[src/rtl/serial_tx.sv]
// Serial transmitter: start bit, DATA_W bits LSB first, optional even parity, stop bits.
// Accepts one word per frame through a valid/ready handshake; tx is driven straight from a flop.
//
// state  | meaning
// IDLE   | line high, in_ready=1, waiting for in_valid
// START  | start bit (tx=0)
// DATA   | payload bits, LSB first
// PARITY | even parity bit (only when PARITY_EN=1)
// STOP   | stop bit(s), tx=1
module serial_tx #(
   parameter int DATA_W       = 8,
   parameter int CLKS_PER_BIT = 16,
   parameter int PARITY_EN    = 0,
   parameter int STOP_BITS    = 1
) (
   input  logic              clk,
   input  logic              reset,
   input  logic [DATA_W-1:0] in_data,
   input  logic              in_valid,
   output logic              in_ready,
   output logic              tx,
   output logic              busy,
   output logic              done
);

   localparam int CW  = $clog2(CLKS_PER_BIT);
   localparam int IW  = (DATA_W > 1) ? $clog2(DATA_W) : 1;
   localparam int NXT = (DATA_W > 1) ? 1 : 0;
   localparam logic [CW-1:0] CNT_LAST = CW'(CLKS_PER_BIT - 1);
   localparam logic [IW-1:0] BIT_LAST = IW'(DATA_W - 1);

   typedef enum logic [2:0] {IDLE, START, DATA, PARITY, STOP} state_t;

   state_t            state;
   logic [CW-1:0]     cnt;
   logic [IW-1:0]     bit_idx;
   logic              stop_idx;
   logic [DATA_W-1:0] shreg;
   logic              par;

   assign in_ready = (state == IDLE);
   assign busy     = (state != IDLE);

   always_ff @(posedge clk or posedge reset) begin
      if (reset) begin
         state    <= IDLE;
         cnt      <= '0;
         bit_idx  <= '0;
         stop_idx <= 1'b0;
         shreg    <= '0;
         par      <= 1'b0;
         tx       <= 1'b1;
         done     <= 1'b0;
      end else begin
         done <= 1'b0;
         case (state)
            IDLE: begin
               tx <= 1'b1;
               if (in_valid) begin
                  shreg <= in_data;
                  par   <= ^in_data;
                  cnt   <= '0;
                  tx    <= 1'b0;
                  state <= START;
               end
            end
            START: begin
               if (cnt == CNT_LAST) begin
                  cnt     <= '0;
                  bit_idx <= '0;
                  tx      <= shreg[0];
                  state   <= DATA;
               end else begin
                  cnt <= cnt + CW'(1);
               end
            end
            DATA: begin
               if (cnt == CNT_LAST) begin
                  cnt <= '0;
                  if (bit_idx == BIT_LAST) begin
                     stop_idx <= 1'b0;
                     if (PARITY_EN != 0) begin
                        tx    <= par;
                        state <= PARITY;
                     end else begin
                        tx    <= 1'b1;
                        state <= STOP;
                     end
                  end else begin
                     // next bit sits at index 1 before the shift lands
                     bit_idx <= bit_idx + IW'(1);
                     shreg   <= shreg >> 1;
                     tx      <= shreg[NXT];
                  end
               end else begin
                  cnt <= cnt + CW'(1);
               end
            end
            PARITY: begin
               if (cnt == CNT_LAST) begin
                  cnt      <= '0;
                  stop_idx <= 1'b0;
                  tx       <= 1'b1;
                  state    <= STOP;
               end else begin
                  cnt <= cnt + CW'(1);
               end
            end
            STOP: begin
               tx <= 1'b1;
               if (cnt == CNT_LAST) begin
                  cnt <= '0;
                  if (stop_idx == 1'(STOP_BITS - 1)) begin
                     done  <= 1'b1;
                     state <= IDLE;
                  end else begin
                     stop_idx <= 1'b1;
                  end
               end else begin
                  cnt <= cnt + CW'(1);
               end
            end
            default: state <= IDLE;
         endcase
      end
   end

endmodule

[config.mk]
export PLATFORM = ihp-sg13g2
export DESIGN_NAME = serial_tx
export DESIGN_NICKNAME = d
export VERILOG_FILES = /design/src/rtl/serial_tx.sv
export SDC_FILE = /design/constraint.sdc
export NUM_CORES = 1
export LEC_CHECK = 0
export CAP_MARGIN = 20
export CELL_PAD_IN_SITES_DETAIL_PLACEMENT = 0
export CELL_PAD_IN_SITES_GLOBAL_PLACEMENT = 2
export CORE_MARGIN = 20
export CORE_UTILIZATION = 41
export DETAILED_ROUTE_END_ITERATION = 16
export DONT_BUFFER_PORTS = 1
export GPL_TIMING_DRIVEN = 0
export PLACE_DENSITY_LB_ADDON = 0.1
export RECOVER_POWER = 50
export SETUP_SLACK_MARGIN = 0.4
export SYNTH_ARGS = -nofsm -noshare
export SYNTH_HDL_FRONTEND = slang
export SYNTH_SLANG_ARGS = --single-unit
export TNS_END_PERCENT = 50
[constraint.sdc]
create_clock -name clk -period 1.06 [get_ports clk]
set_input_delay 0.159 -clock clk [delete_from_list [all_inputs] [get_ports clk]]
set_output_delay 0.159 -clock clk [all_outputs]
set_load 0.03 [all_outputs]
# Word-level counts from Yosys, hierarchy flattened
# Cells that the tools add are included.
# W data, S select, Z words.
# word_totals
reg_bits,21
latch_bits,0
ram_bits,0
romBits,0
inputBits,11
output_inout_bits,4
wordCells,71
memories,0
# op_classes
add_sub_neg,2
multipliers,0
n_div,0
magnitude_cmp,0
eq_ne,14
shifts,0
n_mux,34
bitwise,0
n_reduce_logical,14
# op_table
operator,n
$mux W3,10
$mux W8,3
$ne A2 B2 Y1 const B,8
$pmux W8 S2,1
$pmux W3 S5,1
$mux W1,13
$reduce_and A4 Y1,3
$mux W4,2
$pmux W4 S2,1
$reduce_and A7 Y1,1
$eq A3 B2 Y1 const B,2
$eq A3 B3 Y1 const B,2
$pmux W3 S2,1
$reduce_bool A2 Y1,3
$reduce_bool A3 Y1,2
$pmux W1 S5,1
$reduce_and A5 Y1,1
$reduce_bool A5 Y1,1
$add A4 B1 Y4 const B,1
$eq A4 B4 Y1 const B,1
$reduce_or A4 Y1,1
$add A3 B1 Y3 const B,1
$eq A3 B1 Y1 const B,1
$logic_not A3 Y1,1
2 further kinds,2

# Depth between registers and ports, before layout
# Gate-level depths: netlist (run 1).
# logic_depth
word_depth,4
ltp_mapped,7
ltp_nobuf,6

# Least setup slack after synthesis (run 1)
# Ideal clock, no wire load.
# synth_path
kind,register -> register
startpoint,reg state[1]
endpoint,reg cnt[3]
t_arrival_ps,1046
required_time_ps,922
path_slack_ps,-125
path_stages_with_launch,7
n_path_buf,1
cell_sequence,dfrbpq_1 -> buf_4 -> or2_1 -> nor2_1 -> inv_2 -> and4_1 -> a221oi_1
# synth_lines
element,line_no,text
start: declaration,34,state_t state;
start signal: assignment,46,state <= IDLE;
start signal: assignment,64,state <= START;
start signal: assignment,72,state <= DATA;
$logic_not A3 Y1 (*),-,
net in_ready,20,"output logic in_ready,"
$ne A2 B2 Y1 (no line) / $reduce_bool A2 Y1 (equally long branches),-,
$reduce_and A2 Y1 (no line),-,
end signal: assignment,74,cnt <= cnt + CW'(1);
end signal: assignment,96,cnt <= cnt + CW'(1);
end signal: assignment,106,cnt <= cnt + CW'(1);
end: declaration,35,logic [CW-1:0] cnt;
# Mark *: on every way through the listed nets, which the timed path passes. The rest lies on a longest branch.
# A chain may end at the register's enable or synchronous reset.

# Worst setup path after layout (run 1)
# Ends and elaborated chain as after synthesis.

==> results of run 1 <==
-- placed cells by master, fill, tap and decap left out, types with 4 or more instances in the layout --
cell,netlist,final
a21oi_1,9,9
buf_1,4,21
buf_2,0,10
buf_8,0,6
dfrbpq_1,20,14
dfrbpq_2,0,6
inv_1,6,5
mux2_1,16,16
nand2b_1,4,4
nand3_1,4,4
nor2_1,8,4
nor2_2,0,4
o21ai_1,11,11
-- flip-flops by register name, summed over array words and instances, names as in the netlist --
signal	flops
cnt	4
tx	1
state	3
bit_idx	3
done	1
shreg	8
-- kinds of logic after synthesis --
kind of cell | share of synthesized area [%]
compound gates | 12.6
simple gates | 17.1
flops | 50.4
mux | 14.9
buf+inv | 5.04
-- stage by stage --
| step | power (mW) | area [µm²] | setup TNS (ns) | instances |
|---|---|---|---|---|
| after detailed placement | 2.26 | 2010 | -0.652 | 117 |
| after global placement | 2.22 | 1970 | -0.747 | 111 |
| after CTS | 2.73 | 2240 | -0.00930 | 137 |
| final | 2.84 | 2320 | -0.139 | 142 |
| after global routing | 2.98 | 2320 | -0.811 | 142 |
| after floorplan | 2.09 | 1970 | 0 | 111 |
-- path summary, 6_finish.rpt --
| path | slack, ns | endpoint | startpoint | cells after the start |
|---|---|---|---|---|
| worst max-delay path | -0.12 | cnt[3]$_DFFE_PP0P_ | state[1]$_DFFE_PP0P_ | 6 |
| worst min-delay path | 0.12 | cnt[0]$_DFFE_PP0P_ | in_valid | 3 |
| worst max register to register | -0.12 | cnt[3]$_DFFE_PP0P_ | state[1]$_DFFE_PP0P_ | 6 |
| worst min register to register | 0.32 | tx$_DFFE_PP1P_ | tx$_DFFE_PP1P_ | 2 |
| max in group asynchronous | 0.43 | shreg[1]$_DFFE_PP0P_ | reset | 3 |
| min in group asynchronous | 0.31 | tx$_DFFE_PP1P_ | reset | 2 |
-- power by group --
| group | total [mW] | internal (mW) | switching [mW] |
|---|---|---|---|
| sequential | 1.54 | 1.42 | 0.119 |
| combinational | 1.00 | 0.522 | 0.483 |
| clock | 0.291 | 0.125 | 0.166 |
-- metal layers --
metal	vias up	GRT usage, %	part of all wire, %
Metal1	466	-	-
Metal2	414	12.8	58
Metal3	16	6.81	39
Metal4	0	0.201	2.3
Metal5	-	0	0
-- final cells by class --
type,count,area (µm²),share of cell area (%)
buffer,6,96.2,4.14
inverter,7,49.0,2.11
clock buffer,8,67.1,2.89
sequential,20,991,42.7
timing repair buffer,23,221,9.54
multi-input combinational,78,896,38.6
-- timing repair --
item | in CTS | in global routing
pin swaps | 11 | 7
setup endpoints to repair | 23 | 23
cloned | 0 | 0
setup buffers | 12 | 5
resized for setup | 14 | 12
-- worst reg2reg max path: cells and delay by family, from the launching register on --
kind	cells	stage delay (ns)
DFF	1	0.19
buffers and inverters	2	0.20
and+or+nand+nor	3	0.46
AOI/OAI and AO/OA	1	0.18
==> impl_metrics.toml, run 1 <==
[timing]
setup_viol = 4
max_freq_mhz = 844
skew_ns = 0.00956
rsz0062_at_grt = "yes"
hold_violations = 0
period_share_pct = 112
whs_ns = 0.123
worstMarginPinSlew_ns = 0.244
slew_viol_final = 0
slew_headroom_pct = 90.3
fanout_violations = 0
period_minus_slack_ns = 1.18
fin_ws_ns = -0.125

[pwr]
p_leak_nw = 143
ir_worst_vdd_mv = 7.46
power_density_nw_per_um2 = 1220

[grt]
grt_util_all_layers_pct = 4.76
grt_max_degree = 9
overflow = 0
antenna_found_initial = 0
grt_pass1_wl_um = 6180
grt_pass1_vias = 933

[cells_and_area]
drive_gt1_share_pct = 22.5
synthToLayoutAreaGrowth_pct = 19.3
layout.core_utilization_pct = 52.6
num-fill-cells = 259
antenna_cells = 0
fin_nets = 152

[setup_path]
cpMaxStageDelayCell = "nor2_2"
path_cells = "buf_8 > or2_1 > nor2_2 > inv_4 > and4_1 > a221oi_1"
end_kind = "flip-flop"
critical_path.max_stage_delay_ns = 0.21
cp_max_fo = 6
cp.arrival_ns = 1.22
startpoint_type = "flip-flop"
critPathKind = "flip-flop to flip-flop"
path_buf_inv = 2
crit_family = "simple AND/OR/NAND/NOR gates"
crit_required_ns = 1.09

[clocking]
clock_path_buffers = 2
cts_tree = "built"
cts.sinks = 20
clock_latency_ns = 0.20
numCtsBuffers = 5
root_buffer = "buf_2"
cts_max_level = 2
cts.hold.buffers_added = 0
clkTransAtPathRegs_ns = 0.06

[yosys]
synth-seq-cells = 20
synth_warnings = 1
synth_top_area_cell = "dfrbpq_1"
syn_area_um2 = 1950
synth.area.top_cells = "dfrbpq_1 (50%), mux2_1 (15%), o21ai_1 (5.1%), a21oi_1 (4.2%), nor2_1 (3.0%)"
syn_inst = 111
yosysMostFrequentCell = "dfrbpq_1"
ys_types = 22
synth_top_area_share_pct = 50.4
yosysSeqAreaShare_pct = 50.4
synth.avg_cell_area_um2 = 17.5
syn-num-nets = 122
ys.flop_type = "dfrbpq_1"
synth_commonest_cells = "dfrbpq_1 (20), mux2_1 (16), o21ai_1 (11), a21oi_1 (9), nor2_1 (8)"

[drt]
wl_metal3_um = 1520
wl_um = 3850
drtAntennaViolNets = 0
via_per_inst = 6.31
dr.pass1.iters = 4
vias = 896
wl_metal4_um = 89
drt-metal2-wl_um = 2250
wl_per_cell_um = 27.1
route.detailed.drc = 0
drtIter0Drc = 72

[floorplan]
io_pins = 15
start_util_pct = 44.1
die_w_um = 109
dieArea_um2 = 11900
num_rows = 17
taps = 0
fp.dieH_um = 109
core_area_um2 = 4410

[place]
dp_hpwl_um = 2560
numPortBuffers = 0
pre_cts_ws_ns = -0.0880
place_congestion = 0.505

[hold_path]
hp-class = "primary input to flip-flop"

[run]
cap_violations = 0

[status]
violations = "setup timing"
status = "finished, violations left"
Note: power is estimated with default switching activity, not from simulation.
==> run 2: changes to the inputs <==
Settings changed: ABC_AREA set to 1, CORE_UTILIZATION 41 to 38.
==> run 2 against run 1 <==
  * The run still ends with setup timing unresolved
  * Worst hold slack got worse by 0.0044 ns
  * Global-route usage fell by 0.18 points
  * Worst setup slack improved by 0.11 ns
  * Non-clock buffer count rose by 5
  * Final area rose by 13%
  * Via count rose by 18%
  * Critical path depth rose by 3
  * Largest power group unchanged
  * Highest routed layer unchanged
  * Final cell count rose by 37%
  * Clock power rose by 33%
  * Maximum frequency rose by 9.8%
  * Sequential share of layout area fell by 4.9 points
  * Total power fell by 51%
  * Critical endpoint is now shreg[1]$_DFFE_PP0P_
  * Largest cell class is now multi-input gates
==> impl_metrics.toml, run 2 <==
[pwr]
ir_worst_vdd_mv = 6.65
finalPower_mw = 1.39
p_leak_nw = 160
power_density_nw_per_um2 = 531

[setup_path]
critPathKind = "flip-flop to flip-flop"
startpoint_type = "flip-flop"
end_kind = "flip-flop"
cp_max_fo = 8
rrSetupSlack_ns = -0.02
cp.arrival_ns = 1.16
crit_required_ns = 1.14

[clocking]
cts.hold.buffers_added = 0
root_buffer = "buf_4"
cts.sinks = 20
clock_latency_ns = 0.19
numCtsBuffers = 5
cts_max_level = 2
cts_tree = "built"
clkTransAtPathRegs_ns = 0.04
clock_path_buffers = 2

[timing]
hold_violations = 0
period_share_pct = 102
slew_viol_final = 0
skew_ns = 0.00484
fin_ws_ns = -0.0192
fanout_violations = 0
rsz0062_at_grt = "yes"
period_minus_slack_ns = 1.08
max_freq_mhz = 927
slew_headroom_pct = 89.6
worstMarginPinSlew_ns = 0.260
setup_viol = 8
finalSetupTns_ns = -0.0765

[grt]
antenna_found_initial = 0
grt_max_degree = 9
overflow = 0
grt_util_all_layers_pct = 4.58
grt_pass1_vias = 1059
grt_pass1_wl_um = 6310

[yosys]
syn-num-nets = 167
yosysSeqAreaShare_pct = 47.2
synth_commonest_cells = "nand2_1 (45), inv_1 (24), dfrbpq_1 (20), nand3_1 (13), nor2_1 (13)"
syn_inst = 156
yosysMostFrequentCell = "nand2_1"
synth.avg_cell_area_um2 = 13.3
synth_warnings = 1
synth_top_area_share_pct = 47.2
ys.flop_type = "dfrbpq_1"
synth_top_area_cell = "dfrbpq_1"
synth.area.top_cells = "dfrbpq_1 (47%), nand2_1 (16%), inv_1 (6.3%), nand3_1 (5.7%), nor2_1 (4.5%)"
syn_area_um2 = 2080
synth-seq-cells = 20
ys_types = 21

[floorplan]
fp.dieH_um = 114
start_util_pct = 41.5
dieArea_um2 = 13000
num_rows = 18
taps = 0
core_area_um2 = 5000
die_w_um = 114
io_pins = 15

[cells_and_area]
num-fill-cells = 312
final_cell_mix = "nand2_1 (28), buf_1 (27), nand2_2 (23)"
regMostFlops = "shreg"
largest_reg_flops = 8
final_common_cell = "nand2_1"
fin_nets = 205
layout.core_utilization_pct = 52.3
largestRegisters = "shreg: 8 flops, cnt: 4 flops"
drive_gt1_share_pct = 31.3
antenna_cells = 0
synthToLayoutAreaGrowth_pct = 26.0
instances_no_fill = 195

[status]
status = "finished, violations left"
violations = "setup timing"

[drt]
drtIter0Drc = 39
route.detailed.drc = 0
dr.pass1.iters = 4
vias = 1059
wl_per_cell_um = 21.3
drtAntennaViolNets = 0
wl_um = 4140
via_per_inst = 5.43

[place]
placed_cells = 162
pre_cts_ws_ns = -0.219
place_congestion = 0.483
dp_hpwl_um = 2810
numPortBuffers = 0

[hold_path]
hp-class = "primary input to flip-flop"

[run]
cap_violations = 0
==> run 2: what timing repair did <==
action	CTS	global route
hold endpoints to repair	0	0
pin swaps	12	9
setup buffers	13	12
cloned	0	0
resized for setup	15	29
setup endpoints to repair	23	39
==> run 2: final timing paths <==
check,start,to,depth (start not counted)
worst max-delay path,state[0]$_DFFE_PP0P_,shreg[1]$_DFFE_PP0P_,9
worst max register to register,state[0]$_DFFE_PP0P_,shreg[1]$_DFFE_PP0P_,9
max in group asynchronous,reset,state[0]$_DFFE_PP0P_,3
worst min register to register,shreg[2]$_DFFE_PP0P_,shreg[2]$_DFFE_PP0P_,2
min in group asynchronous,reset,shreg[7]$_DFFE_PP0P_,2
worst min-delay path,in_valid,state[0]$_DFFE_PP0P_,2
==> run 2: cell type report <==
cell class / instances / area, µm² / share of cell area [%]
timing repair buffer: 31 / 321 / 12.3
multi-input combinational: 108 / 1010 / 38.8
clock buffer: 8 / 94.3 / 3.61
buffer: 3 / 56.2 / 2.15
sequential: 20 / 987 / 37.8
inverter: 25 / 142 / 5.41
==> run 2: kinds of logic (layout without fill, tap and decap cells) <==
kind of cell | Yosys count | in the layout | synth area share (%)
and+or+nand+nor | 89 | 89 | 35.6
buffers and inverters | 28 | 67 | 8.83
DFF | 20 | 20 | 47.2
AOI/OAI and AO/OA | 19 | 19 | 8.39
==> run 2: through the flow <==
step	area [µm²]	hold WS [ns]
6_report	2610	0.118
5_1_grt	2610	0.114
4_1_cts	2410	0.0959
3_3_place_gp	2100	0.274
2_1_floorplan	2100	0.262
3_5_place_dp	2140	0.280
==> run 2: per-layer routing <==
metal	track usage (%)	vias to the layer above	wire length [µm]
Metal1	-	578	-
Metal2	11.1	467	2350
Metal3	7.61	14	1740
Metal4	0	0	57
Metal5	0	-	0
==> run 2: critical path, cell delays in order, from the launching register on <==
cell and delay (ns):
dfrbpq_2 0.21, buf_2 0.08, nor3_2 0.11, nand2_2 0.08
and2_2 0.10, buf_8 0.08, buf_16 0.07, nand2_2 0.11
nand2_1 0.07, nand2_1 0.04
==> run 2: where the power goes <==
| part | internal [mW] | switching (mW) |
|---|---|---|
| Clock | 0.205 | 0.182 |
| Sequential | 0.986 | 0 |
| Combinational | 0.00289 | 0.0120 |
| Total | 1.19 | 0.194 |
